$ cat config.mk
export PLATFORM = ihp-sg13g2
export DESIGN_NAME = mem_stage
export DESIGN_NICKNAME = d
export VERILOG_FILES = /design/src/rtl/mem_stage.sv
export SDC_FILE = /design/constraint.sdc
export NUM_CORES = 1
export LEC_CHECK = 0
export BUFFER_PORTS_ARGS = -buffer_cell sg13g2_buf_4
export CORE_UTILIZATION = 40
export CTS_BUF_LIST = sg13g2_buf_2 sg13g2_buf_4 sg13g2_buf_8
export DETAILED_ROUTE_END_ITERATION = 10
export PLACE_DENSITY = 0.61
export SETUP_SLACK_MARGIN = 0.3
export SYNTH_ARGS = -nofsm -noshare
export SYNTH_HDL_FRONTEND = slang
export SYNTH_SLANG_ARGS = --single-unit
$ cat constraint.sdc
create_clock -name clk -period 1.7 [get_ports clk]
set_clock_uncertainty 0.2 [all_clocks]
set_input_delay 0.34 -clock clk [delete_from_list [all_inputs] [get_ports clk]]
set_output_delay 0.34 -clock clk [all_outputs]
set_load 0.02 [all_outputs]
$ cat src/rtl/mem_stage.sv
// Memory pipeline stage: EX/MEM capture, req/ack data-memory access with timeout,
// and MEM/WB output register. Upstream is stalled while an access is outstanding.
module mem_stage #(
  parameter int DATA_W  = 32,
  parameter int TIMEOUT = 16
) (
  input  logic              clk,
  input  logic              rst,
  input  logic              in_valid,
  output logic              stall_out,
  input  logic              RegWrite_in,
  input  logic              MemWrite_in,
  input  logic              MemRead_in,
  input  logic              MemToReg_in,
  input  logic              MemSrc_in,
  input  logic              pop_in,
  input  logic [4:0]        DestReg_in,
  input  logic [DATA_W-1:0] EX_in,
  input  logic [DATA_W-1:0] MemWrite_data_in,
  output logic              dmem_req,
  output logic              dmem_we,
  output logic [DATA_W-1:0] dmem_addr,
  output logic [DATA_W-1:0] dmem_wdata,
  input  logic              dmem_ack,
  input  logic [DATA_W-1:0] dmem_rdata,
  output logic              wb_valid,
  output logic              wb_RegWrite,
  output logic [4:0]        wb_DestReg,
  output logic [DATA_W-1:0] wb_data,
  output logic              wb_pop,
  output logic              mem_err
);

  typedef enum logic {IDLE, WAIT} state_t;

  localparam int CNT_W = (TIMEOUT > 1) ? $clog2(TIMEOUT) : 1;

  state_t           state;
  logic [CNT_W-1:0] cnt;
  logic             l_rw;
  logic             l_ld;
  logic             l_pop;
  logic [4:0]       l_dest;
  logic             mem_op;

  assign mem_op    = MemRead_in | MemWrite_in;
  assign stall_out = (state == WAIT);

  // The latched EX result is dmem_addr itself; it is held stable through WAIT.
  always_ff @(posedge clk) begin
    if (rst) begin
      state       <= IDLE;
      cnt         <= '0;
      l_rw        <= 1'b0;
      l_ld        <= 1'b0;
      l_pop       <= 1'b0;
      l_dest      <= '0;
      dmem_req    <= 1'b0;
      dmem_we     <= 1'b0;
      dmem_addr   <= '0;
      dmem_wdata  <= '0;
      wb_valid    <= 1'b0;
      wb_RegWrite <= 1'b0;
      wb_DestReg  <= '0;
      wb_data     <= '0;
      wb_pop      <= 1'b0;
      mem_err     <= 1'b0;
    end else begin
      wb_valid <= 1'b0;
      case (state)
        IDLE: begin
          if (in_valid) begin
            if (!mem_op) begin
              wb_valid    <= 1'b1;
              wb_RegWrite <= RegWrite_in;
              wb_DestReg  <= DestReg_in;
              wb_data     <= EX_in;
              wb_pop      <= pop_in;
            end else begin
              l_rw       <= RegWrite_in;
              l_ld       <= MemToReg_in & MemRead_in & ~MemWrite_in;
              l_pop      <= pop_in;
              l_dest     <= DestReg_in;
              dmem_req   <= 1'b1;
              dmem_we    <= MemWrite_in;
              dmem_addr  <= EX_in;
              dmem_wdata <= MemSrc_in ? EX_in : MemWrite_data_in;
              cnt        <= '0;
              state      <= WAIT;
            end
          end
        end
        WAIT: begin
          if (dmem_ack) begin
            dmem_req    <= 1'b0;
            state       <= IDLE;
            wb_valid    <= 1'b1;
            wb_RegWrite <= l_rw;
            wb_DestReg  <= l_dest;
            wb_data     <= l_ld ? dmem_rdata : dmem_addr;
            wb_pop      <= l_pop;
          end else if (cnt == CNT_W'(TIMEOUT - 1)) begin
            dmem_req    <= 1'b0;
            mem_err     <= 1'b1;
            state       <= IDLE;
            wb_valid    <= 1'b1;
            wb_RegWrite <= 1'b0;
            wb_DestReg  <= l_dest;
            wb_data     <= dmem_addr;
            wb_pop      <= l_pop;
          end else begin
            cnt <= cnt + 1'b1;
          end
        end
        default: state <= IDLE;
      endcase
    end
  end

endmodule
==> summary.txt <==
STA
  – Crit share post-route: 79.1%
  – Rel. slew slack: 91.3%
  – Final setup margin: 0.355 ns
  – Fin. Hold Viols: 0
  – Setup TNS: 0 ns
  – Fmax: 744 MHz
  – Max-slew violations: 0
  – Tmin final: 1.34 ns
  – Finish-stage setup viols: 0
  – Slew @ Worst Pin: 0.218 ns
  – RSZ-0062 raised after global routing: true
  – Pins over their fanout limit: 1

Global routing
  – Metal3 Usage GRT: 15.3%
  – Metal4 Usage GRT: 0%
  – Number of global-route vias before repair: 6355
  – Gr busiest metal: Metal2
  – GRT Total Usage: 9.79%
  – First-pass GRT wire length: 45900 microns
  – Largest net degree at the start of global routing: 17
  – Initial antenna violation count: 0
  – Congestion Overflow GR: 0
  – Grt Metal2 use: 24.8%

Final layout
  – Area grow syn2layout: 50.7%
  – Fin util: 61.7%
  – Fraction of layout cells with a size suffix above 1: 32.3%
  – Commonest non-fill, non-tap cell in the layout: buf_4
  – # fillers: 1476
  – Antenna Cells: 0
  – Cell area after layout: 17300 sq um
  – Post-layout net count: 1251
  – Highest-count cells in the layout ignoring fill and taps: buf_4, tiehi, nand2_1, dfrbpq_1, nor2_1

Yosys
  – Mapped Area: 11500 sq um
  – Top post-synthesis cells by area: dfrbpq_1, nor3_1, nand2_1, nor2_1, mux2_1
  – Syn_area_per_cell: 16.6 sq um
  – Yosys reg bits: 120
  – Gate count of the mapped netlist: 694
  – Synth top area share: 51.1%
  – Yosys cell types: 26
  – Yosys warnings: 1
  – Sequential-to-total area share from yosys stat: 51.1%
  – Cell taking the most area after synthesis: dfrbpq_1

Floorplanning
  – Die Height: 205 microns
  – Core area: 28100 sq um
  – Die Area: 41900 sq um
  – N_taps: 0
  – # rows: 44
  – IO Count: 219
  – Die width: 205 microns
  – Initial Util: 40.9%

Critical path
  – CP startpoint kind: register
  – Critical Path AT: 1.33 ns
  – CP endpoint kind: register
  – Required time of the critical path: 1.68 ns
  – Critical path class: register to register
  – CP Max Fanout: 4

Placement
  – GP Congestion: 0.574
  – DP Worst Slack: -0.0234 ns
  – Port bufs: 218
  – Area post-placement: 15800 sq um
  – Post-DP HPWL: 24600 microns

Drt
  – Average wire per standard cell: 26.3 microns
  – Post-route ant nets: 0
  – Via Count: 5972
  – Residual DRC: 0
  – First-pass DRT Iterations: 4
  – Final wirelength: 30200 microns
  – Drt via density: 5.21
  – Initial DRC count: 270

Clock tree
  – H-tree depth: 5
  – Clock root buffer: buf_8
  – CTS tree: built
  – Clk sink count: 120
  – Clock transition at path regs: 0.02 ns
  – Skew-Pair Late Insertion Delay: 0.30 ns
  – CTS Buf Count: 49
  – Clock Path Buffers: 3

Outcome
  – Status: finished with violations
  – Failing checks: fanout limit

Pwr
  – Worst vdd ir: 12000 uV
  – Pwr dens: 478 nW/um^2
  – Lkg Pwr: 807 nW

Flow run
  – Max-cap check violation count: 0

Hold path
  – Hold crit path type: input pin to register
[worst max-delay path, stage by stage, from the launching register on]
cell and delay [ns]:
dfrbpq_2 0.18, and4_1 0.18, a221oi_1 0.08, buf_2 0.14
buf_8 0.09, buf_1 0.07, or4_1 0.21, a21oi_2 0.07
[stage by stage]
step                hold WS, ns  power, mW  instances
floorplan                0.0777       4.65        813
global placement         0.0771       5.17       1074
detailed placement       0.0834       5.17       1074
CTS                     0.00122       8.32       1138
global route           0.000526       8.57       1146
finish                   0.0180       8.28       1146
[sequential cells by signal, indices dropped and copies added, names as in the netlist]
signal and cells:
l_rw 1, cnt 4, dmem_addr 32, dmem_req 1
wb_RegWrite 1, mem_err 1, l_ld 1, l_pop 1
dmem_wdata 32, stall_out 1, wb_valid 1, l_dest 5
dmem_we 1, wb_data 32, wb_DestReg 5, wb_pop 1
[layout make-up]
class,instances,area [sq um],share of cell area (%)
clock buffer,49,1160,6.66
clock inverter,8,43.5,0.251
inverter,3,18.1,0.105
multi-input combinational,507,4910,28.3
sequential,120,5890,34.0
tie,120,871,5.02
timing repair buffer,339,4460,25.7
[path summary, 6_finish.rpt]
path                                     from     endpoint  slack, ns  cells after the start
worst max-delay path                   cnt[2]  wb_data[26]       0.36                      7
worst min-delay path            DestReg_in[3]    l_dest[3]       0.02                      3
worst max register to register         cnt[2]  wb_data[26]       0.36                      7
worst min register to register        mem_err      mem_err       0.09                      2
[metal layers]
| layer | wire, microns | vias to the layer above |
|---|---|---|
| Metal5 | 0 | - |
| Metal1 | - | 3249 |
| Metal2 | 16300 | 2659 |
| Metal3 | 13400 | 64 |
| Metal4 | 509 | 0 |
[kinds of logic (layout without fill, tap and decap cells)]
family | after synthesis | in the layout | share of synthesized area, %
muxes | 38 | 38 | 5.99
and+or+nand+nor | 383 | 383 | 28.3
buffers and inverters | 66 | 399 | 6.26
DFF | 120 | 120 | 51.1
other | 1 | 120 | 0.0631
AOI/OAI and AO/OA | 86 | 86 | 8.31
[synthesized netlist by cell type (all sizes together)]
cell	instances
nor3	104
o21ai	4
dfrbpq	120
a221oi	1
buf	63
a22oi	2
or2	1
tiehi	1
a21o	1
inv	3
nand2	117
and2	3
nor2	110
nor2b	11
nand3	1
nand4	2
mux2	38
a21oi	78
and4	2
or4	32
[report_power, final]
part / switching [mW] / internal (mW)
logic: 0.509 / 0.539
clock network: 0.986 / 2.12
registers: 0.0781 / 4.05
[repair_timing]
action                                  CTS  global route
cloned                                    0             0
hold buffers                              0             4
endpoints found under the hold margin     0             4
gates resized for setup                  35             9
setup buffers                             7             4
pin swaps                                11            22
endpoints found under the setup margin   51            92
Power figures use the tool's default switching activity.
